The PDK used here is ASAP7 with modified .lib files: the timing, capacitance and power values were changed, while the .lef, .gds and wire RC files are unchanged. All results below are for the modified .lib, and differ from what the original PDK gives.

`src/rtl/vga_timing.sv`:
```
// vga_timing: VGA video timing generator with an optional colour-bar source.
//
// Two counters walk the frame. hc runs over 0..HTOTAL-1 and vc over
// 0..VTOTAL-1, and both advance only on enabled edges. Every output is a
// registered decode of the counters, so the outputs on cycle t describe the
// counter value present on cycle t-1.
//
// Ports:
//   clk    in   pixel clock
//   rst    in   asynchronous reset, active-high
//   en     in   count enable; when low, all state and outputs hold
//   hs     out  horizontal sync, active-low
//   vs     out  vertical sync, active-low
//   blank  out  high outside the active area
//   x, y   out  active pixel coordinates; both are 0 while blanked
//   sol    out  strobe at pixel (0,y) of each active line
//   sof    out  strobe at pixel (0,0) of each frame
//   rgb    out  test-pattern pixel {R,G,B}
//
// Build option VGA_TEST_PATTERN_EN: when defined, rgb drives 8 vertical
// colour bars. When undefined, rgb is tied to 0 and no pattern logic exists.
module vga_timing #(
  parameter int HDISP  = 640,
  parameter int HFP    = 16,
  parameter int HPULSE = 96,
  parameter int HBP    = 48,
  parameter int VDISP  = 480,
  parameter int VFP    = 10,
  parameter int VPULSE = 2,
  parameter int VBP    = 33,
  parameter int CW     = 11
) (
  input  logic          clk,
  input  logic          rst,
  input  logic          en,
  output logic          hs,
  output logic          vs,
  output logic          blank,
  output logic [CW-1:0] x,
  output logic [CW-1:0] y,
  output logic          sol,
  output logic          sof,
  output logic [23:0]   rgb
);

  // Region bounds, computed at elaboration time.
  localparam logic [CW-1:0] H_ACT = CW'(HDISP);
  localparam logic [CW-1:0] H_SS  = CW'(HDISP + HFP);
  localparam logic [CW-1:0] H_SE  = CW'(HDISP + HFP + HPULSE);
  localparam logic [CW-1:0] H_MAX = CW'(HDISP + HFP + HPULSE + HBP - 1);
  localparam logic [CW-1:0] V_ACT = CW'(VDISP);
  localparam logic [CW-1:0] V_SS  = CW'(VDISP + VFP);
  localparam logic [CW-1:0] V_SE  = CW'(VDISP + VFP + VPULSE);
  localparam logic [CW-1:0] V_MAX = CW'(VDISP + VFP + VPULSE + VBP - 1);

  logic [CW-1:0] hc, vc;
  logic          h_wrap, v_wrap, h_act, v_act, act;

  assign h_wrap = (hc == H_MAX);
  assign v_wrap = (vc == V_MAX);
  assign h_act  = (hc < H_ACT);
  assign v_act  = (vc < V_ACT);
  assign act    = h_act && v_act;

  // vc steps on the same edge that wraps hc. Because vs is decoded from vc,
  // its transitions therefore fall on the hc=0 boundary.
  always_ff @(posedge clk or posedge rst) begin
    if (rst) begin
      hc <= '0;
      vc <= '0;
    end else if (en) begin
      hc <= h_wrap ? '0 : hc + 1'b1;
      if (h_wrap) vc <= v_wrap ? '0 : vc + 1'b1;
    end
  end

  // Output register. The decode is taken from the current counter values,
  // which gives the one-cycle latency. Strobes are not cleared on stalls:
  // they hold along with everything else.
  always_ff @(posedge clk or posedge rst) begin
    if (rst) begin
      hs    <= 1'b1;
      vs    <= 1'b1;
      blank <= 1'b1;
      x     <= '0;
      y     <= '0;
      sol   <= 1'b0;
      sof   <= 1'b0;
    end else if (en) begin
      hs    <= !(hc >= H_SS && hc < H_SE);
      vs    <= !(vc >= V_SS && vc < V_SE);
      blank <= !act;
      x     <= act ? hc : '0;
      y     <= act ? vc : '0;
      sol   <= (hc == '0) && v_act;
      sof   <= (hc == '0) && (vc == '0);
    end
  end

`ifdef VGA_TEST_PATTERN_EN
  // Bar width is HDISP/8, truncated. Any pixels left over at the right edge
  // keep the last index (black). The floor of 1 keeps tiny modes legal.
  localparam int            BW     = (HDISP / 8 > 0) ? HDISP / 8 : 1;
  localparam logic [CW-1:0] BW_MAX = CW'(BW - 1);

  logic [CW-1:0] sub;
  logic [2:0]    bar;

  function automatic logic [23:0] bar_colour(input logic [2:0] b);
    case (b)
      3'd0:    return 24'hFFFFFF;
      3'd1:    return 24'hFFFF00;
      3'd2:    return 24'h00FFFF;
      3'd3:    return 24'h00FF00;
      3'd4:    return 24'hFF00FF;
      3'd5:    return 24'hFF0000;
      3'd6:    return 24'h0000FF;
      default: return 24'h000000;
    endcase
  endfunction

  // sub and bar follow hc. They clear on the hc wrap, so they restart at the
  // start of every line (the sol position), and the rgb register samples them
  // alongside x. This gives rgb the same latency as x.
  always_ff @(posedge clk or posedge rst) begin
    if (rst) begin
      sub <= '0;
      bar <= '0;
      rgb <= '0;
    end else if (en) begin
      if (h_wrap) begin
        sub <= '0;
        bar <= '0;
      end else if (sub == BW_MAX) begin
        sub <= '0;
        if (bar != 3'd7) bar <= bar + 1'b1;
      end else begin
        sub <= sub + 1'b1;
      end
      rgb <= act ? bar_colour(bar) : 24'h0;
    end
  end
`else
  assign rgb = 24'h0;
`endif

endmodule

```
`config.mk`:
```
export PLATFORM = asap7
export DESIGN_NAME = vga_timing
export DESIGN_NICKNAME = d
export VERILOG_FILES = /design/src/rtl/vga_timing.sv
export SDC_FILE = /design/constraint.sdc
export NUM_CORES = 1
export LEC_CHECK = 0
export ABC_AREA = 1
export BC_NLDM_LIB_FILES = /design/modified/asap7sc7p5t_AO_RVT_FF_nldm_211120.lib /design/modified/asap7sc7p5t_INVBUF_RVT_FF_nldm_220122.lib /design/modified/asap7sc7p5t_OA_RVT_FF_nldm_211120.lib /design/modified/asap7sc7p5t_SIMPLE_RVT_FF_nldm_211120.lib /design/modified/asap7sc7p5t_SEQ_RVT_FF_nldm_220123.lib
export BUFFER_PORTS_ARGS = -buffer_cell BUFx2_ASAP7_75t_R
export CAP_MARGIN = 15
export CORE_ASPECT_RATIO = 2
export CORE_UTILIZATION = 50
export CORNER = BC
export CTS_CLUSTER_SIZE = 8
export DETAILED_ROUTE_END_ITERATION = 7
export GPL_TIMING_DRIVEN = 1
export PLACE_DENSITY = 0.75
export RECOVER_POWER = 25
export REMOVE_ABC_BUFFERS = 1
export SETUP_SLACK_MARGIN = 20.0
export SYNTH_ARGS = -nofsm -noshare
export SYNTH_HDL_FRONTEND = slang
export SYNTH_SLANG_ARGS = --single-unit
```
`constraint.sdc`:
```
# times in ps, capacitances in fF
create_clock -name clk -period 240 [get_ports clk]
set_input_delay 12 -clock clk [delete_from_list [all_inputs] [get_ports clk]]
set_output_delay 12 -clock clk [all_outputs]
set_load 1 [all_outputs]
```
`asap7_excerpts/config.mk`:
```
# Excerpt of asap7/config.mk
# The design's config.mk overrides what is set with ?=.
export DONT_USE_CELLS          = *x1p*_ASAP7* *xp*_ASAP7*
export DONT_USE_CELLS          += SDF* ICG*
export MIN_ROUTING_LAYER       ?= M2
export MIN_CLK_ROUTING_LAYER   ?= M4
export MAX_ROUTING_LAYER       ?= M7
```
`asap7_excerpts/tech.lef`:
```
# Excerpt of asap7/lef/asap7_tech_1x_201209.lef
LAYER M1
  TYPE ROUTING ;
  DIRECTION VERTICAL ;
  PITCH 0.036 ;
  WIDTH 0.018 ;
END M1
LAYER M2
  TYPE ROUTING ;
  DIRECTION HORIZONTAL ;
  WIDTH 0.018 ;
  PITCH 0.045 0.036 ;
END M2
LAYER M3
  TYPE ROUTING ;
  DIRECTION VERTICAL ;
  PITCH 0.036 ;
  WIDTH 0.018 ;
END M3
LAYER M4
  TYPE ROUTING ;
  DIRECTION HORIZONTAL ;
  PITCH 0.048 ;
  WIDTH 0.024 ;
END M4
LAYER M5
  TYPE ROUTING ;
  DIRECTION VERTICAL ;
  PITCH 0.048 ;
  WIDTH 0.024 ;
END M5
LAYER M6
  TYPE ROUTING ;
  DIRECTION HORIZONTAL ;
  PITCH 0.064 ;
  WIDTH 0.032 ;
END M6
LAYER M7
  TYPE ROUTING ;
  DIRECTION VERTICAL ;
  PITCH 0.064 ;
  WIDTH 0.032 ;
  TYPE ROUTING ;
  DIRECTION VERTICAL ;
END M7
# Excerpt of asap7/lef/asap7sc7p5t_28_R_1x_220121a.lef
SITE asap7sc7p5t
  CLASS CORE ;
  SIZE 0.054 BY 0.270 ;
END asap7sc7p5t
```
`asap7_excerpts/setRC.tcl`:
```
# Excerpt of asap7/setRC.tcl
# kohm/um and fF/um, for estimates until the routed wires are extracted.
set_layer_rc -layer M2 -resistance 4.62311E-02 -capacitance 1.84542E-01
set_layer_rc -layer M3 -resistance 3.63251E-02 -capacitance 1.53955E-01
set_layer_rc -layer M4 -resistance 2.03083E-02 -capacitance 1.89434E-01
set_layer_rc -layer M5 -resistance 1.93005E-02 -capacitance 1.71593E-01
set_layer_rc -layer M6 -resistance 1.18619E-02 -capacitance 1.76146E-01
set_layer_rc -layer M7 -resistance 1.25311E-02 -capacitance 1.47030E-01
set_wire_rc -signal -resistance 3.23151E-02 -capacitance 1.73323E-01
set_wire_rc -clock -resistance 5.13971E-02 -capacitance 1.44549E-01
```
`asap7_excerpts/modified/cells.lib`:
```
/* modified .lib (not the original values) */
/* An excerpt, not the whole library; the values are the modified ones that the flow read. Cells:
   for some kinds of gate, the type with the most total area after synthesis of the first run. It
   also covers part of the worst setup path after synthesis of the first run. Delay tables are given
   for some arcs of that path, cut to the rows and columns near its slews and loads. Of an arc's
   conditions, only those that set its delay on the path are kept. The other tables are samples, cut
   to their first index points. Units and nominal conditions, the same in each file, are given once.
   Other cells, attributes and tables are omitted. */
/* /design/modified/asap7sc7p5t_AO_RVT_FF_nldm_211120.lib (modified) */
library (asap7sc7p5t_AO_RVT_FF_nldm_211120) {
  delay_model : table_lookup;
  capacitive_load_unit (1,ff);
  leakage_power_unit : "1pW";
  time_unit : "1ps";
  voltage_unit : "1V";
  input_threshold_pct_fall : 50;
  input_threshold_pct_rise : 50;
  nom_voltage : 0.77;
  output_threshold_pct_fall : 50;
  output_threshold_pct_rise : 50;
  slew_lower_threshold_pct_fall : 10;
  slew_lower_threshold_pct_rise : 10;
  slew_upper_threshold_pct_fall : 90;
  slew_upper_threshold_pct_rise : 90;
  lu_table_template (delay_template_7x7_x1) {
    variable_1 : input_net_transition;
    variable_2 : total_output_net_capacitance;
  }
  cell (AO21x1_ASAP7_75t_R) {
    area : 0.08748;
    leakage_power () {
      value : 91.0368;
    }
    pin (Y) {
      direction : output;
      function : "(A1 * A2) + (B)";
      max_capacitance : 46.08;
      timing () {
        related_pin : "A1";
        timing_sense : positive_unate;
        timing_type : combinational;
        cell_rise (delay_template_7x7_x1) {
          index_1 ("5, 10, 20");
          index_2 ("0.72, 1.44");
          values ( \
            "14.1513, 16.7619", \
            "15.159, 17.7738", \
            "16.8273, 19.49" \
          );
        }
      }
    }
    pin (A1) {
      direction : input;
      capacitance : 0.508407;
      rise_capacitance : 0.508407;
      fall_capacitance : 0.50151;
    }
    pin (A2) {
      direction : input;
      capacitance : 0.520022;
      rise_capacitance : 0.520022;
      fall_capacitance : 0.519881;
    }
    pin (B) {
      direction : input;
      capacitance : 0.52026;
      rise_capacitance : 0.513991;
      fall_capacitance : 0.52026;
    }
  }
}
/* /design/modified/asap7sc7p5t_INVBUF_RVT_FF_nldm_220122.lib (modified) */
library (asap7sc7p5t_INVBUF_RVT_FF_nldm_211120) {
  lu_table_template (delay_template_7x7_x1) {
    variable_1 : input_net_transition;
    variable_2 : total_output_net_capacitance;
  }
  cell (BUFx2_ASAP7_75t_R) {
    area : 0.0729;
    leakage_power () {
      value : 107.853;
    }
    pin (Y) {
      direction : output;
      function : "A";
      max_capacitance : 92.16;
      timing () {
        related_pin : "A";
        timing_sense : positive_unate;
        timing_type : combinational;
        cell_rise (delay_template_7x7_x1) {
          index_1 ("5, 10, 20");
          index_2 ("1.44, 2.88");
          values ( \
            "11.8064, 13.9341", \
            "13.225, 15.3473", \
            "15.7391, 17.8482" \
          );
        }
      }
    }
    pin (A) {
      direction : input;
      capacitance : 0.484715;
      rise_capacitance : 0.484715;
      fall_capacitance : 0.484433;
    }
  }
  cell (INVx1_ASAP7_75t_R) {
    area : 0.04374;
    leakage_power () {
      value : 24.7883;
    }
    pin (Y) {
      direction : output;
      function : "!A";
      max_capacitance : 46.08;
      timing () {
        related_pin : "A";
        timing_sense : negative_unate;
        timing_type : combinational;
        cell_rise (delay_template_7x7_x1) {
          index_1 ("5, 10");
          index_2 ("0.72, 1.44, 2.88");
          values ( \
            "5.5599, 7.67398, 11.8137", \
            "7.14212, 9.4742, 13.5953" \
          );
        }
      }
    }
    pin (A) {
      direction : input;
      capacitance : 0.519624;
      rise_capacitance : 0.519595;
      fall_capacitance : 0.519624;
    }
  }
}
/* /design/modified/asap7sc7p5t_OA_RVT_FF_nldm_211120.lib (modified) */
library (asap7sc7p5t_OA_RVT_FF_nldm_211120) {
  lu_table_template (delay_template_7x7_x1) {
    variable_1 : input_net_transition;
    variable_2 : total_output_net_capacitance;
  }
  power_lut_template (power_template_7x7_x1) {
    variable_1 : input_transition_time;
    variable_2 : total_output_net_capacitance;
  }
  cell (OAI21x1_ASAP7_75t_R) {
    area : 0.11664;
    leakage_power () {
      value : 119.963;
    }
    pin (Y) {
      direction : output;
      function : "(!A1 * !A2) + (!B)";
      max_capacitance : 46.08;
      timing () {
        related_pin : "B";
        timing_sense : negative_unate;
        timing_type : combinational;
        when : "(!A1 * A2)";
        cell_rise (delay_template_7x7_x1) {
          index_1 ("5, 10, 20");
          index_2 ("0.72, 1.44, 2.88");
          values ( \
            "3.47678, 4.269, 5.83123", \
            "4.44318, 5.44968, 7.11631", \
            "5.78209, 7.1511, 9.32863" \
          );
        }
      }
      internal_power () {
        related_pin : "B";
        when : "(!A1 * A2)";
        rise_power (power_template_7x7_x1) {
          index_1 ("5, 10");
          index_2 ("0.72, 1.44, 2.88");
          values ( \
            "0.434881, 0.44329, 0.454985", \
            "0.424807, 0.429881, 0.440602" \
          );
        }
      }
    }
    pin (A1) {
      direction : input;
      capacitance : 1.01615;
      rise_capacitance : 1.01615;
      fall_capacitance : 1.00443;
    }
    pin (A2) {
      direction : input;
      capacitance : 0.884714;
      rise_capacitance : 0.88364;
      fall_capacitance : 0.884714;
    }
    pin (B) {
      direction : input;
      capacitance : 1.13069;
      rise_capacitance : 1.13018;
      fall_capacitance : 1.13069;
    }
  }
}
/* /design/modified/asap7sc7p5t_SIMPLE_RVT_FF_nldm_211120.lib (modified) */
library (asap7sc7p5t_SIMPLE_RVT_FF_nldm_250407) {
  lu_table_template (delay_template_7x7) {
    variable_1 : input_net_transition;
    variable_2 : total_output_net_capacitance;
  }
  power_lut_template (power_template_7x7) {
    variable_1 : input_transition_time;
    variable_2 : total_output_net_capacitance;
  }
  cell (AND2x2_ASAP7_75t_R) {
    area : 0.08748;
    cell_leakage_power : 108.754;
    leakage_power () {
      value : 108.754;
    }
    pin (Y) {
      direction : output;
      function : "(A * B)";
      max_capacitance : 92.16;
      timing () {
        related_pin : "A";
        timing_sense : positive_unate;
        timing_type : combinational;
        cell_rise (delay_template_7x7) {
          index_1 ("5, 10, 20");
          index_2 ("1.44, 2.88");
          values ( \
            "18.1782, 21.2908", \
            "19.3915, 22.5012", \
            "21.5569, 24.6831" \
          );
        }
      }
    }
    pin (A) {
      direction : input;
      capacitance : 0.650356;
      rise_capacitance : 0.650356;
      fall_capacitance : 0.637371;
    }
    pin (B) {
      direction : input;
      capacitance : 0.663563;
      rise_capacitance : 0.66256;
      fall_capacitance : 0.663563;
    }
  }
  cell (NAND2x1_ASAP7_75t_R) {
    area : 0.08748;
    cell_leakage_power : 83.246;
    leakage_power () {
      value : 83.246;
    }
    pin (Y) {
      direction : output;
      function : "(!A) + (!B)";
      max_capacitance : 46.08;
      internal_power () {
        related_pin : "B";
        rise_power (power_template_7x7) {
          index_1 ("5, 10");
          index_2 ("0.72, 1.44, 2.88");
          values ( \
            "0.269352, 0.294488, 0.317488", \
            "0.245665, 0.267473, 0.29284" \
          );
        }
      }
    }
    pin (A) {
      direction : input;
      capacitance : 1.10056;
      rise_capacitance : 1.10056;
      fall_capacitance : 1.06622;
    }
    pin (B) {
      direction : input;
      capacitance : 1.10216;
      rise_capacitance : 1.10052;
      fall_capacitance : 1.10216;
    }
  }
  cell (NAND2x2_ASAP7_75t_R) {
    area : 0.1458;
    pin (Y) {
      direction : output;
      function : "(!A) + (!B)";
      max_capacitance : 92.16;
      timing () {
        related_pin : "A";
        timing_sense : negative_unate;
        timing_type : combinational;
        cell_rise (delay_template_7x7) {
          index_1 ("20, 40");
          index_2 ("5.76, 11.52, 23.04");
          values ( \
            "19.7052, 27.8408, 43.9466", \
            "26.1075, 35.1929, 51.324" \
          );
        }
      }
    }
    pin (A) {
      direction : input;
      capacitance : 2.14107;
      rise_capacitance : 2.14107;
      fall_capacitance : 2.07691;
    }
    pin (B) {
      direction : input;
      capacitance : 2.2662;
      rise_capacitance : 2.26231;
      fall_capacitance : 2.2662;
    }
  }
  cell (NOR2x1_ASAP7_75t_R) {
    area : 0.08748;
    cell_leakage_power : 41.7443;
    leakage_power () {
      value : 41.7443;
    }
    pin (Y) {
      direction : output;
      function : "(!A * !B)";
      max_capacitance : 46.08;
    }
    pin (A) {
      direction : input;
      capacitance : 1.18749;
      rise_capacitance : 1.1475;
      fall_capacitance : 1.18749;
    }
    pin (B) {
      direction : input;
      capacitance : 1.20357;
      rise_capacitance : 1.20357;
      fall_capacitance : 1.20143;
    }
  }
  cell (NOR2x2_ASAP7_75t_R) {
    area : 0.1458;
    pin (Y) {
      direction : output;
      function : "(!A * !B)";
      max_capacitance : 92.16;
      timing () {
        related_pin : "A";
        timing_sense : negative_unate;
        timing_type : combinational;
        cell_fall (delay_template_7x7) {
          index_1 ("20, 40, 80, 160");
          index_2 ("1.44, 2.88, 5.76");
          values ( \
            "12.3229, 14.973, 19.4211", \
            "15.8441, 19.3298, 25.1013", \
            "20.6271, 25.1295, 32.7241", \
            "27.2196, 32.995, 42.8828" \
          );
        }
      }
      timing () {
        related_pin : "B";
        timing_sense : negative_unate;
        timing_type : combinational;
        cell_fall (delay_template_7x7) {
          index_1 ("20, 40");
          index_2 ("2.88, 5.76");
          values ( \
            "13.2859, 18.1088", \
            "16.8476, 23.1528" \
          );
        }
      }
    }
    pin (A) {
      direction : input;
      capacitance : 2.29806;
      rise_capacitance : 2.22227;
      fall_capacitance : 2.29806;
    }
    pin (B) {
      direction : input;
      capacitance : 2.42697;
      rise_capacitance : 2.42697;
      fall_capacitance : 2.42237;
    }
  }
  cell (OR4x1_ASAP7_75t_R) {
    area : 0.10206;
    cell_leakage_power : 54.6321;
    leakage_power () {
      value : 54.6321;
    }
    pin (Y) {
      direction : output;
      function : "(A) + (B) + (C) + (D)";
      max_capacitance : 46.08;
      timing () {
        related_pin : "A";
        timing_sense : positive_unate;
        timing_type : combinational;
        cell_rise (delay_template_7x7) {
          index_1 ("5, 10");
          index_2 ("0.72, 1.44, 2.88");
          values ( \
            "8.65943, 10.4474, 13.8005", \
            "9.89671, 11.6868, 15.0497" \
          );
        }
      }
    }
    pin (A) {
      direction : input;
      capacitance : 0.650361;
      rise_capacitance : 0.650361;
      fall_capacitance : 0.648826;
    }
    pin (B) {
      direction : input;
      capacitance : 0.607509;
      rise_capacitance : 0.596123;
      fall_capacitance : 0.607509;
    }
    pin (C) {
      direction : input;
      capacitance : 0.606211;
      rise_capacitance : 0.593669;
      fall_capacitance : 0.606211;
    }
    pin (D) {
      direction : input;
      capacitance : 0.624139;
      rise_capacitance : 0.610503;
      fall_capacitance : 0.624139;
    }
  }
  cell (TIEHIx1_ASAP7_75t_R) {
    area : 0.04374;
    cell_leakage_power : 1.31457;
    leakage_power () {
      value : 1.31457;
    }
    pin (H) {
      direction : output;
      function : "1";
    }
  }
  cell (XOR2x2_ASAP7_75t_R) {
    area : 0.16038;
    cell_leakage_power : 209.768;
    leakage_power () {
      value : 209.768;
    }
    pin (Y) {
      direction : output;
      function : "(A * !B) + (!A * B)";
      max_capacitance : 92.16;
      timing () {
        related_pin : "A";
        timing_sense : non_unate;
        timing_type : combinational;
        cell_rise (delay_template_7x7) {
          index_1 ("5, 10");
          index_2 ("1.44, 2.88, 5.76");
          values ( \
            "19.4808, 21.6611, 25.3725", \
            "20.7183, 22.902, 26.6127" \
          );
        }
      }
    }
    pin (A) {
      direction : input;
      capacitance : 0.985868;
      rise_capacitance : 0.909532;
      fall_capacitance : 0.985868;
    }
    pin (B) {
      direction : input;
      capacitance : 1.07092;
      rise_capacitance : 1.07092;
      fall_capacitance : 1.06445;
    }
  }
}
/* /design/modified/asap7sc7p5t_SEQ_RVT_FF_nldm_220123.lib (modified) */
library (asap7sc7p5t_SEQ_RVT_FF_nldm_220123) {
  lu_table_template (delay_template_7x7) {
    variable_1 : input_net_transition;
    variable_2 : total_output_net_capacitance;
  }
  power_lut_template (passive_power_template_7x1) {
    variable_1 : input_transition_time;
  }
  cell (DFFASRHQNx1_ASAP7_75t_R) {
    area : 0.37908;
    leakage_power () {
      value : 150.63;
    }
    pin (QN) {
      direction : output;
      function : "IQN";
      max_capacitance : 46.08;
      timing () {
        related_pin : "CLK";
        timing_sense : non_unate;
        timing_type : rising_edge;
        cell_rise (delay_template_7x7) {
          index_1 ("5, 10, 20");
          index_2 ("1.44, 2.88, 5.76");
          values ( \
            "46.1424, 52.7882, 63.8211", \
            "47.8811, 54.5301, 65.5607", \
            "50.9685, 57.6169, 68.6509" \
          );
        }
      }
    }
    pin (CLK) {
      direction : input;
      capacitance : 0.39749;
      rise_capacitance : 0.39749;
      fall_capacitance : 0.397337;
      internal_power () {
        when : "(!D * !RESETN * !SETN * !QN)";
        rise_power (passive_power_template_7x1) {
          index_1 ("5, 10");
          values ( \
            "0.23415, 0.230762" \
          );
        }
      }
    }
    pin (D) {
      direction : input;
      capacitance : 0.492509;
      rise_capacitance : 0.492509;
      fall_capacitance : 0.490204;
    }
    pin (RESETN) {
      direction : input;
      capacitance : 0.634298;
      rise_capacitance : 0.634298;
      fall_capacitance : 0.632239;
    }
    pin (SETN) {
      direction : input;
      capacitance : 0.919923;
      rise_capacitance : 0.918067;
      fall_capacitance : 0.919923;
    }
    ff (IQN,IQNN) {
      clear : "!SETN";
      clocked_on : "CLK";
      next_state : "!D";
      preset : "!RESETN";
    }
  }
}
```
# results with the modified .lib
# After elaboration in Yosys (flattened, before gate mapping)
# Index checks and enable logic that the tools add are counted.
totals:
  ff_bits: 49
  in_bits: 3
  out_inout_bits: 51
  elab_cells: 34
classes:
  n_addsub: 2
  magnitude_cmp: 6
  eq_ne: 2
  muxes: 4
  reduce_logical: 11
ops:
  columns: ["op", "n"]
  rows:
  - ["11-bit 2-to-1 mux", 4]
  - ["11-bit by 1-bit adder with 11-bit output (second input constant)", 2]
  - ["11-bit by 10-bit == test with 1-bit output (second input constant)", 2]
  - ["11-bit zero test", 2]
  - ["11-bit by 10-bit < comparator with 1-bit output (second input constant)", 2]
  - ["11-bit by 9-bit < comparator with 1-bit output (second input constant)", 2]
  - ["11-bit by 10-bit greater-or-equal comparator with 1-bit output (second input constant)", 1]
  - ["11-bit by 9-bit greater-or-equal comparator with 1-bit output (second input constant)", 1]
  - ["1-bit logical AND", 5]
  - ["1-bit zero test", 3]
  - ["2-bit AND reduction", 1]

# Logic depth before layout (Yosys ltp)
# Gate-level depths: netlist of the first run.
logic_depth:
  depth_word: 3
  ltp_mapped: 8
  ltp_nobuf: 7

# Least setup slack after synthesis of the first run
# OpenSTA, ideal clock, no wires.
synth_timing:
  path_kind: "reg2reg"
  start: "reg hc[0]"
  end: "reg vc[2]"
  arrival_time_ps: 163.5
  t_required_ps: 222.8
  slack_ps: 59.2
  stages_incl_launch_ff: 7
  period_less_slack_ps: 180.8
  path_cell_list: "DFFASRHQNx1 NOR2x2 NAND2x2 NOR2x2 NAND2x2 OAI21x1 OAI21x1"
synth_via:
  elab_chain_cells: 2
synth_lines:
  columns: ["element", "line_no", "rtl"]
  rows:
  - ["start: declaration", "56", "logic [CW-1:0] hc, vc;"]
  - ["start signal: assignment", "72", "hc <= h_wrap ? '0 : hc + 1'b1;"]
  - ["11-bit by 10-bit == test with 1-bit output", "59", "assign h_wrap = (hc == H_MAX);"]
  - ["2-bit AND reduction (no source line)", null, null]
  - ["end signal: assignment", "73", "if (h_wrap) vc <= v_wrap ? '0 : vc + 1'b1;"]
  - ["end: declaration", "56", null]
# No other way between the ends.
# A chain may end at the register's enable or synchronous reset.

# Worst setup path in the final report of the first run
layout_timing:
  start: "reg hc[2]"
  end: "reg vc[3]"
# The elaborated chain is that of the path after synthesis.

# Cells and area after synthesis of the first run, for the excerpt's cell types
synth_cell_usage:
  columns: ["cell_type", "n", "total_area_um2"]
  rows:
  - ["DFFASRHQNx1", 46, 17.438]
  - ["OAI21x1", 39, 4.549]
  - ["NAND2x1", 43, 3.762]
  - ["INVx1", 64, 2.799]
  - ["BUFx2", 31, 2.260]
  - ["XOR2x2", 13, 2.085]
  - ["NOR2x1", 23, 2.012]
  - ["OR4x1", 13, 1.327]
  - ["AO21x1", 4, 0.350]
  - ["NAND2x2", 2, 0.292]
  - ["NOR2x2", 2, 0.292]
  - ["AND2x2", 1, 0.087]
  - ["TIEHIx1", 1, 0.044]
  - ["types not in the excerpt (17)", 51, 6.269]
  - ["total", 333, 43.565]

# Slew, load and delay along the worst setup path after synthesis of the first run
# OpenSTA, ideal clock, no wires.
synth_path_start:
  path_kind: "reg2reg"
  launch_clk_at_ps: 0.0
synth_arcs:
  columns: ["cell_type", "pins", "edges", "input_transition_ps", "fanout", "output_load_fF", "cell_delay_ps"]
  rows:
  - ["DFFASRHQNx1", "CLK to QN", "rise to rise", 0.0, 4, 4.85, 58.6]
  - ["NOR2x2", "A to Y", "rise to fall", 44.0, 5, 5.28, 24.9]
  - ["NAND2x2", "A to Y", "fall to rise", 29.0, 7, 7.25, 24.8]
  - ["NOR2x2", "B to Y", "rise to fall", 32.1, 2, 4.65, 18.9]
  - ["NAND2x2", "A to Y", "fall to rise", 22.5, 9, 7.95, 23.6]
  - ["OAI21x1", "A2 to Y", "rise to fall", 33.2, 1, 1.13, 8.3]
  - ["OAI21x1", "B to Y", "fall to rise", 12.6, 1, 0.49, 4.4]
synth_path_end:
  arrival_time_ps: 163.5
  t_required_ps: 222.8
  slack_ps: 59.2

# results with the modified .lib
==> results_dict.tcl, run 1 <==
set metrics [dict create \
    status "finished, final reports clean" \
    ys_seq_elements 46 \
    yosys-top-cells-area "DFFASRHQNx1 40%, OAI21x1 10%, NAND2x1 8.6%" \
    grt_pass1_wl_um 1261 \
    synth_cell_types 30 \
    synth_compound_area_share_pct 17.97 \
    gp_congestion 0.5068 \
    core-area_um2 84.68 \
    slowest_delay_ps 61 \
    numCtsBuffers 5 \
    cts_num_sinks 46 \
    yosys.area.top_type "DFFASRHQNx1" \
    cts-root-buf "BUFx4" \
    yosys.area_share.simple_pct 21.82 \
    route.detailed.drc 0 \
    multiInputGateArea_um2 19.58 \
    cts_tree "done" \
    grt_usage_pct 7.651 \
    fp.dieH_um 15.20 \
    fin_crit_ps 196.4 \
    start_util_pct 51.45 \
    hpwl_um 630.5 \
    clk_pin_slew_worst_paths_ps 15 \
    wl_um 786 \
    cp.arrival_ps 219 \
    rsz0062_at_grt "false" \
    finalInstanceArea_um2 49.43 \
    fin_tns_setup_ps 0 \
    routed-wl-m3_um 490 \
    critical_path.max_fanout 9 \
    worst_path_max_delay_cell "DFFASRHQNx1" \
    critPathCaptureType "register" \
    syn_area_per_cell_um2 0.1308 \
    synth_xor_area_share_pct 5.154 \
    io_pins 54 \
    n_antenna_cell 0 \
    htree_levels 2 \
    wl_m4_um 39 \
    hold_violations 0 \
    die_width_um 8.600 \
    synthToLayoutAreaGrowth_pct 13.45 \
    hold_class "in -> reg" \
    io_buffers 26 \
    yosysWarnings 1 \
    wl_per_cell_um 1.566 \
    relSlewSlack_pct 68.71 \
    rows 48 \
    final_layout_size_suffix_gt1_share_pct 18.23 \
    dieArea_um2 130.7 \
    place_area_um2 48.51 \
    first_pass_iters 2 \
    synthCells 333 \
    synth_top_area_share_pct 40.03 \
    overflow 0 \
    clock_latency_ps 37 \
    cap_violations 0 \
    cts_buffer_depth 2 \
    totalPowerFinal_mw 0.6217 \
    yosysSeqAreaShare_pct 40.03 \
    period_share_pct 81.83 \
    slew_violations 0 \
    crit_chain "NOR2x1 > NAND2x2 > NOR2x2 > NAND2x2 > OAI21x1 > OAI21x1" \
    vdd_ir_drop_max_mv 2.802 \
    num-fill-cells 475 \
    cts-resized-gates 0 \
    fmax_mhz 5092 \
    crit_path_start_kind "register" \
    drtAntennaViolNets 0 \
    tightest_slew_ps 100.1 \
    via_per_inst 5.574 \
    powerDensity_nw_per_um2 12580 \
    dr.first_iter.drc_count 35 \
    synth_fa_ha_area_share_pct 0 \
    power.leakage_nw 24.44 \
    setup_violations 0 \
    synth_comb_area_leader "simple AND/OR/NAND/NOR gates" \
    seq_area_um2 17.44 \
    required_ps 263 \
    nNetsFinal 408 \
    path_class "reg -> reg" \
    grt_max_degree 24 \
    wl_m2_um 222 \
    syn_area_um2 43.57 \
    dr_total_vias 2798 \
    grt_pass1_vias 2670 \
    finClkSkew_ps 2.404 \
]
==> Yosys cell counts <==
master,n
INVx1,64
DFFASRHQNx1,46
NAND2x1,43
OAI21x1,39
BUFx2,31
NOR2x1,23
OAI22x1,17
OR4x1,13
XOR2x2,13
BUFx3,6
AO21x1,4
BUFx6f,4
OR2x2,4
AOI21x1,3
OR2x4,3
OR3x1,3
NAND2x2,2
NOR2x2,2
OR5x1,2
AND2x2,1
AND3x1,1
BUFx4,1
INVx3,1
INVx6,1
NAND3x1,1
NAND3x2,1
OA21x2,1
TIEHIx1,1
TIELOx1,1
XNOR2x2,1
==> cell families (layout without fill, tap and decap cells) <==
family / after synthesis / count (layout)
compound gates: 64 / 64
xor+xnor: 14 / 14
buf+inv: 108 / 110
flops: 46 / 46
other cells: 2 / 73
simple gates: 99 / 99
==> cell usage in the layout (no fill, tap or decap) <==
cell type	count
INVx1	64
DFFASRHQNx1	46
TIEHIx1	46
NAND2x1	43
OAI21x1	39
BUFx2	33
TIELOx1	27
NOR2x1	23
OAI22x1	17
OR4x1	13
XOR2x2	13
BUFx4	5
BUFx3	5
AO21x1	4
OR2x2	4
OR3x1	3
OR2x4	3
AOI21x1	3
OR5x1	2
INVx3	2
NOR2x2	2
NAND2x2	2
INVx6	1
AND3x1	1
NAND3x2	1
NAND3x1	1
OA21x2	1
AND2x2	1
XNOR2x2	1
==> flip-flops by register name, indices dropped and copies added, names as in the netlist <==
| signal | count |
|---|---|
| hc | 11 |
| vs | 1 |
| vc | 11 |
| blank | 1 |
| y | 9 |
| sol | 1 |
| x | 10 |
| hs | 1 |
| sof | 1 |
==> metal layers <==
metal / GRT usage [%] / share of wire [%] / vias up
M1: - / - / 1077
M6: 0 / 0 / 0
M4: 1.788 / 5.0 / 41
M7: 0 / 0 / -
M3: 19.53 / 62 / 116
M2: 12.20 / 28 / 1564
M5: 3.043 / 4.5 / 0
==> power breakdown <==
group | internal (mW) | switching (mW)
Clock | 0.0524 | 0.0772
Sequential | 0.176 | 0.0578
Combinational | 0.105 | 0.154
==> metrics by stage <==
stage	utilization (%)	instances	setup slack, ps	hold slack [ps]
after floorplan	-	362	51.14	4.407
after global placement	57.28	491	48.15	31.85
after detailed placement	57.28	491	47.47	31.67
after CTS	58.40	502	45.13	9.704
after global routing	58.37	502	37.01	10.46
final	58.37	502	43.61	10.26
==> layout make-up <==
type	instances	area share [%]
Multi-Input combinational cell	177	39.62
Sequential cell	46	35.28
Tie cell	73	6.460
Inverter	66	6.047
Tap cell	96	5.664
Timing Repair Buffer	36	5.457
Clock buffer	7	1.327
Clock inverter	1	0.1475
==> path summary, 6_finish.rpt <==
kind | startpoint | endpoint | slack (ps) | cells past startpoint
hold / removal | en | x[2]$_DFFE_PP0P_ | 10 | 5
min in group asynchronous | rst | y[4]$_DFFE_PP0P_ | 11 | 4
hold reg to reg | y[7]$_DFFE_PP0P_ | y[7]$_DFFE_PP0P_ | 40 | 1
max in group asynchronous | rst | hc[7]$_DFFE_PP0P_ | 155 | 5
setup reg to reg | hc[2]$_DFFE_PP0P_ | vc[3]$_DFFE_PP0P_ | 44 | 6
setup / recovery | hc[2]$_DFFE_PP0P_ | vc[3]$_DFFE_PP0P_ | 44 | 6
==> critical path, delay by kind of cell (launching register included) <==
family	cells	cell delay, ps
and+or+nand+nor	4	103
DFF	1	61
AOI/OAI and AO/OA	2	14
==> repair_timing <==
item,CTS,global route
hold buffers,3,0
hold endpoints to repair,13,0
setup buffers,0,0
Note: power is estimated with default switching activity, not from simulation.
==> run 2: changes to the inputs <==
--- a/config.mk
+++ b/config.mk
@@ -5,7 +5,7 @@
 export SDC_FILE = /design/constraint.sdc
 export NUM_CORES = 1
 export LEC_CHECK = 0
-export ABC_AREA = 1
+export ABC_AREA = 0
 export BC_NLDM_LIB_FILES = /design/modified/asap7sc7p5t_AO_RVT_FF_nldm_211120.lib /design/modified/asap7sc7p5t_INVBUF_RVT_FF_nldm_220122.lib /design/modified/asap7sc7p5t_OA_RVT_FF_nldm_211120.lib /design/modified/asap7sc7p5t_SIMPLE_RVT_FF_nldm_211120.lib /design/modified/asap7sc7p5t_SEQ_RVT_FF_nldm_220123.lib
 export BUFFER_PORTS_ARGS = -buffer_cell BUFx2_ASAP7_75t_R
 export CAP_MARGIN = 15
@@ -15,7 +15,7 @@
 export CTS_CLUSTER_SIZE = 8
 export DETAILED_ROUTE_END_ITERATION = 7
 export GPL_TIMING_DRIVEN = 1
-export PLACE_DENSITY = 0.75
+export PLACE_DENSITY = 0.79
 export RECOVER_POWER = 25
 export REMOVE_ABC_BUFFERS = 1
 export SETUP_SLACK_MARGIN = 20.0
==> constraint.sdc (replaced) <==
# times in ps, capacitances in fF
create_clock -name clk -period 160 [get_ports clk]
set_input_delay 8 -clock clk [delete_from_list [all_inputs] [get_ports clk]]
set_output_delay 8 -clock clk [all_outputs]
set_load 1 [all_outputs]
# results with the modified .lib
==> results_dict.tcl, run 2 <==
set metrics [dict create \
    cts_num_sinks 46 \
    post-route-util_pct 69.92 \
    wl_um 723 \
    wl_per_cell_um 1.562 \
    synthFlopType "DFFASRHQNx1" \
    syn_area_um2 34.98 \
    synthToLayoutAreaGrowth_pct 36.60 \
    io_pins 54 \
    yosys.cell_count.top_type "DFFASRHQNx1" \
    required_ps 183 \
    synthCells 237 \
    async_flop_share_pct 100.0 \
    hold_violations 0 \
    cp.arrival_ps 210 \
    grt_pass1_vias 2460 \
    via_per_inst 5.413 \
    crit_chain "BUFx3 > AND4x1 > AND4x1 > AND4x2 > AO21x1" \
    nNetsFinal 380 \
    fin_crit_ps 187.0 \
    path_buf_inv 1 \
    n_antenna_cell 0 \
    finalInstanceArea_um2 47.78 \
    num-fill-cells 372 \
    violations "negative setup slack" \
    final_layout_size_suffix_gt1_share_pct 41.64 \
    critPathCaptureType "register" \
    synth_cell_types 33 \
    finClkSkew_ps 1.589 \
    critical_path.max_fanout 2 \
    fp.dieH_um 13.83 \
    yosys.area.top_type "DFFASRHQNx1" \
    dieArea_um2 109.4 \
    vdd_ir_drop_max_mv 17.77 \
    rsz0062_at_grt "true" \
    numCtsBuffers 5 \
    fmax_mhz 5348 \
    core-area_um2 68.34 \
    clock_latency_ps 37 \
    drtAntennaViolNets 0 \
    largestRegisters "hc (11), vc (11), x (10)" \
    dr_total_vias 2506 \
    hold_class "in -> async" \
    cts_buffer_depth 2 \
    cpLargestDelayFamily "simple AND/OR/NAND/NOR gates" \
    yosys-top-cells-area "DFFASRHQNx1 50%, BUFx2 8.5%, OAI22x1 5.0%" \
    overflow 0 \
    hpwl_um 539.6 \
    yosysSeqAreaShare_pct 49.85 \
    path_class "reg -> reg" \
    power.leakage_nw 29.38 \
    gp_congestion 0.5171 \
    reg2reg_depth 5 \
    synthTopCellsByCount "46 x DFFASRHQNx1, 41 x BUFx2, 37 x INVx1" \
    worst_path_max_delay_cell "DFFASRHQNx1" \
    worst-path-stages 5 \
    tightest_slew_ps 103.4 \
    relSlewSlack_pct 67.68 \
    crit_top_cell "AND4x1" \
    grt_usage_pct 8.264 \
    slew_violations 0 \
    cts-root-buf "BUFx4" \
    grt_max_degree 23 \
    setup_slack_ps -27.00 \
    rows 43 \
    status "complete, but fails checks" \
    cts_tree "done" \
    htree_levels 2 \
    crit_path_start_kind "register" \
    layout_common_cells "66 x BUFx3, 46 x DFFASRHQNx1, 46 x TIEHIx1, 36 x INVx1, 32 x BUFx2" \
    place_area_um2 43.87 \
    setup_violations 40 \
    grt_pass1_wl_um 1139 \
    route.detailed.drc 0 \
    period_share_pct 116.9 \
    first_pass_iters 4 \
    clk_pin_slew_worst_paths_ps 14 \
    start_util_pct 51.18 \
    yosysWarnings 1 \
    io_buffers 26 \
    syn_area_per_cell_um2 0.1476 \
    cap_violations 0 \
    synth_top_area_share_pct 49.85 \
    powerDensity_nw_per_um2 21280 \
    ys_seq_elements 46 \
    final_common_cell "BUFx3" \
    dr.first_iter.drc_count 51 \
    die_width_um 7.914 \
    slowest_delay_ps 49 \
]
run 2: cell count changes after synthesis, moves of 5 or more:
cell     change
NOR2x1      -21
OR3x1        +7
OR4x1        -8
AND2x2       +7
BUFx2       +10
OAI21x1     -33
INVx1       -27
AO32x1       +6
OAI22x1      -5
AND4x1       +6
NAND2x1     -38
run 2: layout make-up:
type                       count  area [µm²]  share of cell area, %
tap                           86       2.508                  5.249
multi-input combinational    105       12.52                  26.21
sequential                    46       17.44                  36.50
tie                           73       3.193                  6.683
inverter                      37       1.633                  3.418
timing repair buffer         109       9.827                  20.57
clock buffer                   7      0.6561                  1.373
run 2: worst paths after layout:
kind                                        start                 to  slack, ps
worst max-delay path            hc[0]$_DFFE_PP0P_    sof$_DFFE_PP0P_        -27
worst min-delay path                          rst   x[2]$_DFFE_PP0P_          7
worst max register to register  hc[0]$_DFFE_PP0P_    sof$_DFFE_PP0P_        -27
worst min register to register   x[8]$_DFFE_PP0P_   x[8]$_DFFE_PP0P_         38
max in group asynchronous                     rst  hc[6]$_DFFE_PP0P_         95
min in group clk                               en  blank$_DFFE_PP1P_          8
run 2: cell families (layout without fill, tap and decap cells):
logic type,Yosys count,in the layout,share of synthesized area (%)
buffers and inverters,84,153,15.34
AND/OR/NAND/NOR,55,55,15.46
flip-flops,46,46,49.85
AO/OA/AOI/OAI,36,36,12.67
XOR/XNOR,14,14,6.419
other,2,73,0.2501
run 2: routing by layer:
layer  routed length [µm]  track usage, %  vias to the layer above
M7                      0               0                        -
M6                      0               0                        0
M3                    407           18.41                      187
M2                    204           15.48                     1336
M5                     23           2.985                        0
M4                     87           3.158                       25
M1                      -               -                      958
run 2: metrics by stage:
stage,power [mW],hold slack (ps),setup WS (ps),cells,TNS (ps)
2_1_floorplan,0.5713,-0.1263,-50.36,261,-898.0
3_3_place_gp,0.7246,27.52,-20.74,431,-404.3
3_5_place_dp,0.7280,28.21,-22.85,431,-473.6
4_1_cts,0.9503,7.759,-24.36,452,-520.9
5_1_grt,1.055,7.935,-29.82,463,-776.2
6_report,1.017,6.906,-27.00,463,-604.4
run 2: worst register-to-register path, stage delays in order, from the launching register on:
cell and delay, ps:
DFFASRHQNx1 49, BUFx3 16, AND4x1 27, AND4x1 33, AND4x2 33, AO21x1 14
run 2: where the power goes:
group,switching (mW),internal (mW)
Sequential,0.0377,0.281
Clock,0.108,0.0756
Combinational,0.216,0.299
Total,0.362,0.655
run 2: what timing repair did:
action                     CTS  global route
hold buffers                 3             0
resized for setup           13            12
pin swaps                   39            21
setup endpoints to repair   42            44
hold endpoints to repair    19             0
setup buffers               11            11
==> run 3: changes to the inputs <==
--- a/config.mk
+++ b/config.mk
@@ -10,14 +10,14 @@
 export BUFFER_PORTS_ARGS = -buffer_cell BUFx2_ASAP7_75t_R
 export CAP_MARGIN = 15
 export CORE_ASPECT_RATIO = 2
-export CORE_UTILIZATION = 50
+export CORE_MARGIN = 1.2
+export CORE_UTILIZATION = 45
 export CORNER = BC
 export CTS_CLUSTER_SIZE = 8
 export DETAILED_ROUTE_END_ITERATION = 7
 export GPL_TIMING_DRIVEN = 1
-export PLACE_DENSITY = 0.79
+export PLACE_DENSITY = 0.73
 export RECOVER_POWER = 25
-export REMOVE_ABC_BUFFERS = 1
 export SETUP_SLACK_MARGIN = 20.0
 export SYNTH_ARGS = -nofsm -noshare
 export SYNTH_HDL_FRONTEND = slang
# results with the modified .lib
==> results_dict.tcl, run 3 (synthesized netlist as in run 2, its figures left out) <==
set metrics [dict create \
    status "complete, but fails checks" \
    violations "negative setup slack" \
    wl_m2_um 240 \
    dr_total_vias 2537 \
    grt_pass1_vias 2495 \
    final_common_cell "BUFx3" \
    grt_pass1_wl_um 1186 \
    cap_violations 0 \
    crit_top_cell "OR5x1" \
    crit_chain "OR5x1 > OR4x2 > OR5x1 > XOR2x2" \
    setup_slack_ps -25.06 \
    n_antenna_cell 0 \
    clk_pin_slew_worst_paths_ps 16 \
    gp_congestion 0.4960 \
    overflow 0 \
    required_ps 184 \
    critical_path.max_fanout 4 \
    cts-root-buf "BUFx4" \
    rows 45 \
    die_width_um 8.634 \
    routed-wl-m3_um 415 \
    crit_path_start_kind "register" \
    path_class "reg -> reg" \
    fin_tns_setup_ps -551.0 \
    route.detailed.drc 0 \
    cts_num_sinks 46 \
    tightest_slew_ps 46.35 \
    wl_m4_um 57 \
    numCtsBuffers 5 \
    dieArea_um2 128.4 \
    totalPowerFinal_mw 1.031 \
    slew_violations 0 \
    power.leakage_nw 29.08 \
    first_pass_iters 2 \
    nNetsFinal 385 \
    num-fill-cells 408 \
    fmax_mhz 5404 \
    cpLargestDelayFamily "simple AND/OR/NAND/NOR gates" \
    powerDensity_nw_per_um2 21380 \
    hold_class "in -> reg" \
    via_per_inst 5.364 \
    grt_usage_pct 7.173 \
    slowest_delay_ps 53 \
    fp.dieH_um 14.87 \
    relSlewSlack_pct 85.52 \
    layout_common_cells "69 x BUFx3, 46 x DFFASRHQNx1, 46 x TIEHIx1, 35 x BUFx2, 34 x INVx1" \
    htree_levels 2 \
    core-area_um2 74.80 \
    final_layout_size_suffix_gt1_share_pct 43.08 \
    setup_violations 40 \
    start_util_pct 46.76 \
    largestRegisters "hc (11), vc (11), x (10)" \
    io_buffers 26 \
    fin_crit_ps 185.1 \
    synthToLayoutAreaGrowth_pct 37.81 \
    wl_um 735 \
    vdd_ir_drop_max_mv 7.136 \
    drtAntennaViolNets 0 \
    clock_latency_ps 38 \
    cts_buffer_depth 2 \
    hpwl_um 568.5 \
    io_pins 54 \
    wl_per_cell_um 1.554 \
    dr.first_iter.drc_count 36 \
    hold_violations 0 \
    finClkSkew_ps 2.872 \
    period_share_pct 115.7 \
    critPathCaptureType "register" \
    cts_tree "done" \
    rsz0062_at_grt "true" \
    cp.arrival_ps 209 \
    path_buf_inv 0 \
    worst_path_max_delay_cell "DFFASRHQNx1" \
    grt_max_degree 23 \
]
-- run 3: cell types whose count changed in the layout (fill, tap and decap cells not counted), sizes merged --
cell and change:
BUF +3, NAND2 +1, INV +2
-- run 3: worst register-to-register path, stage delays in order, from the launching register on --
cell and delay [ps]:
DFFASRHQNx1 53, OR5x1 39, OR4x2 34, OR5x1 26, XOR2x2 20
-- run 3: routing by layer --
| layer | up-vias | part of all wire (%) | GRT usage, % |
|---|---|---|---|
| M7 | - | 0 | 0 |
| M6 | 0 | 0 | 0 |
| M5 | 0 | 2.9 | 2.284 |
| M4 | 23 | 7.8 | 2.200 |
| M3 | 150 | 56 | 16.34 |
| M2 | 1394 | 33 | 13.65 |
| M1 | 970 | - | - |
-- run 3: area by class of cell --
| class | count | area (µm²) | area share (%) |
|---|---|---|---|
| repair buffers | 113 | 9.973 | 20.69 |
| flip-flops and latches | 46 | 17.44 | 36.18 |
| well taps | 90 | 2.624 | 5.445 |
| clock buffers | 6 | 0.5832 | 1.210 |
| clock inverters | 2 | 0.1604 | 0.3327 |
| inverters | 37 | 1.677 | 3.479 |
| tie cells | 73 | 3.193 | 6.624 |
| multi-input cells | 106 | 12.55 | 26.04 |
-- run 3: where the power goes --
group,switching (mW),internal (mW)
logic,0.214,0.299
registers,0.0403,0.280
clock network,0.121,0.0755
-- run 3: what timing repair did --
item	CTS	global route
pin swaps	29	16
setup endpoints to repair	43	42
gates resized for setup	11	7
hold endpoints to repair	19	2
cloned	1	0
hold buffers	4	1
setup buffers	17	5
-- run 3: worst paths after layout --
path	from	endpoint	slack, ps	cells after the start
setup / recovery	hc[1]$_DFFE_PP0P_	vc[8]$_DFFE_PP0P_	-25	4
hold / removal	en	x[2]$_DFFE_PP0P_	1	4
setup reg to reg	hc[1]$_DFFE_PP0P_	vc[8]$_DFFE_PP0P_	-25	4
hold reg to reg	y[5]$_DFFE_PP0P_	y[5]$_DFFE_PP0P_	38	1
max in group asynchronous	rst	hc[9]$_DFFE_PP0P_	106	6
min in group asynchronous	rst	blank$_DFFE_PP1P_	9	5
-- run 3: through the flow --
step	hold slack [ps]	util [%]	cells	setup slack, ps	instance area (µm²)
2_1_floorplan	19.93	-	308	-35.76	38.39
3_3_place_gp	16.49	59.34	437	-22.13	44.38
3_5_place_dp	16.32	59.34	437	-25.25	44.38
4_1_cts	0.3892	63.49	467	-24.25	47.49
5_1_grt	0.8472	64.44	473	-27.84	48.20
6_report	1.091	64.44	473	-25.06	48.20
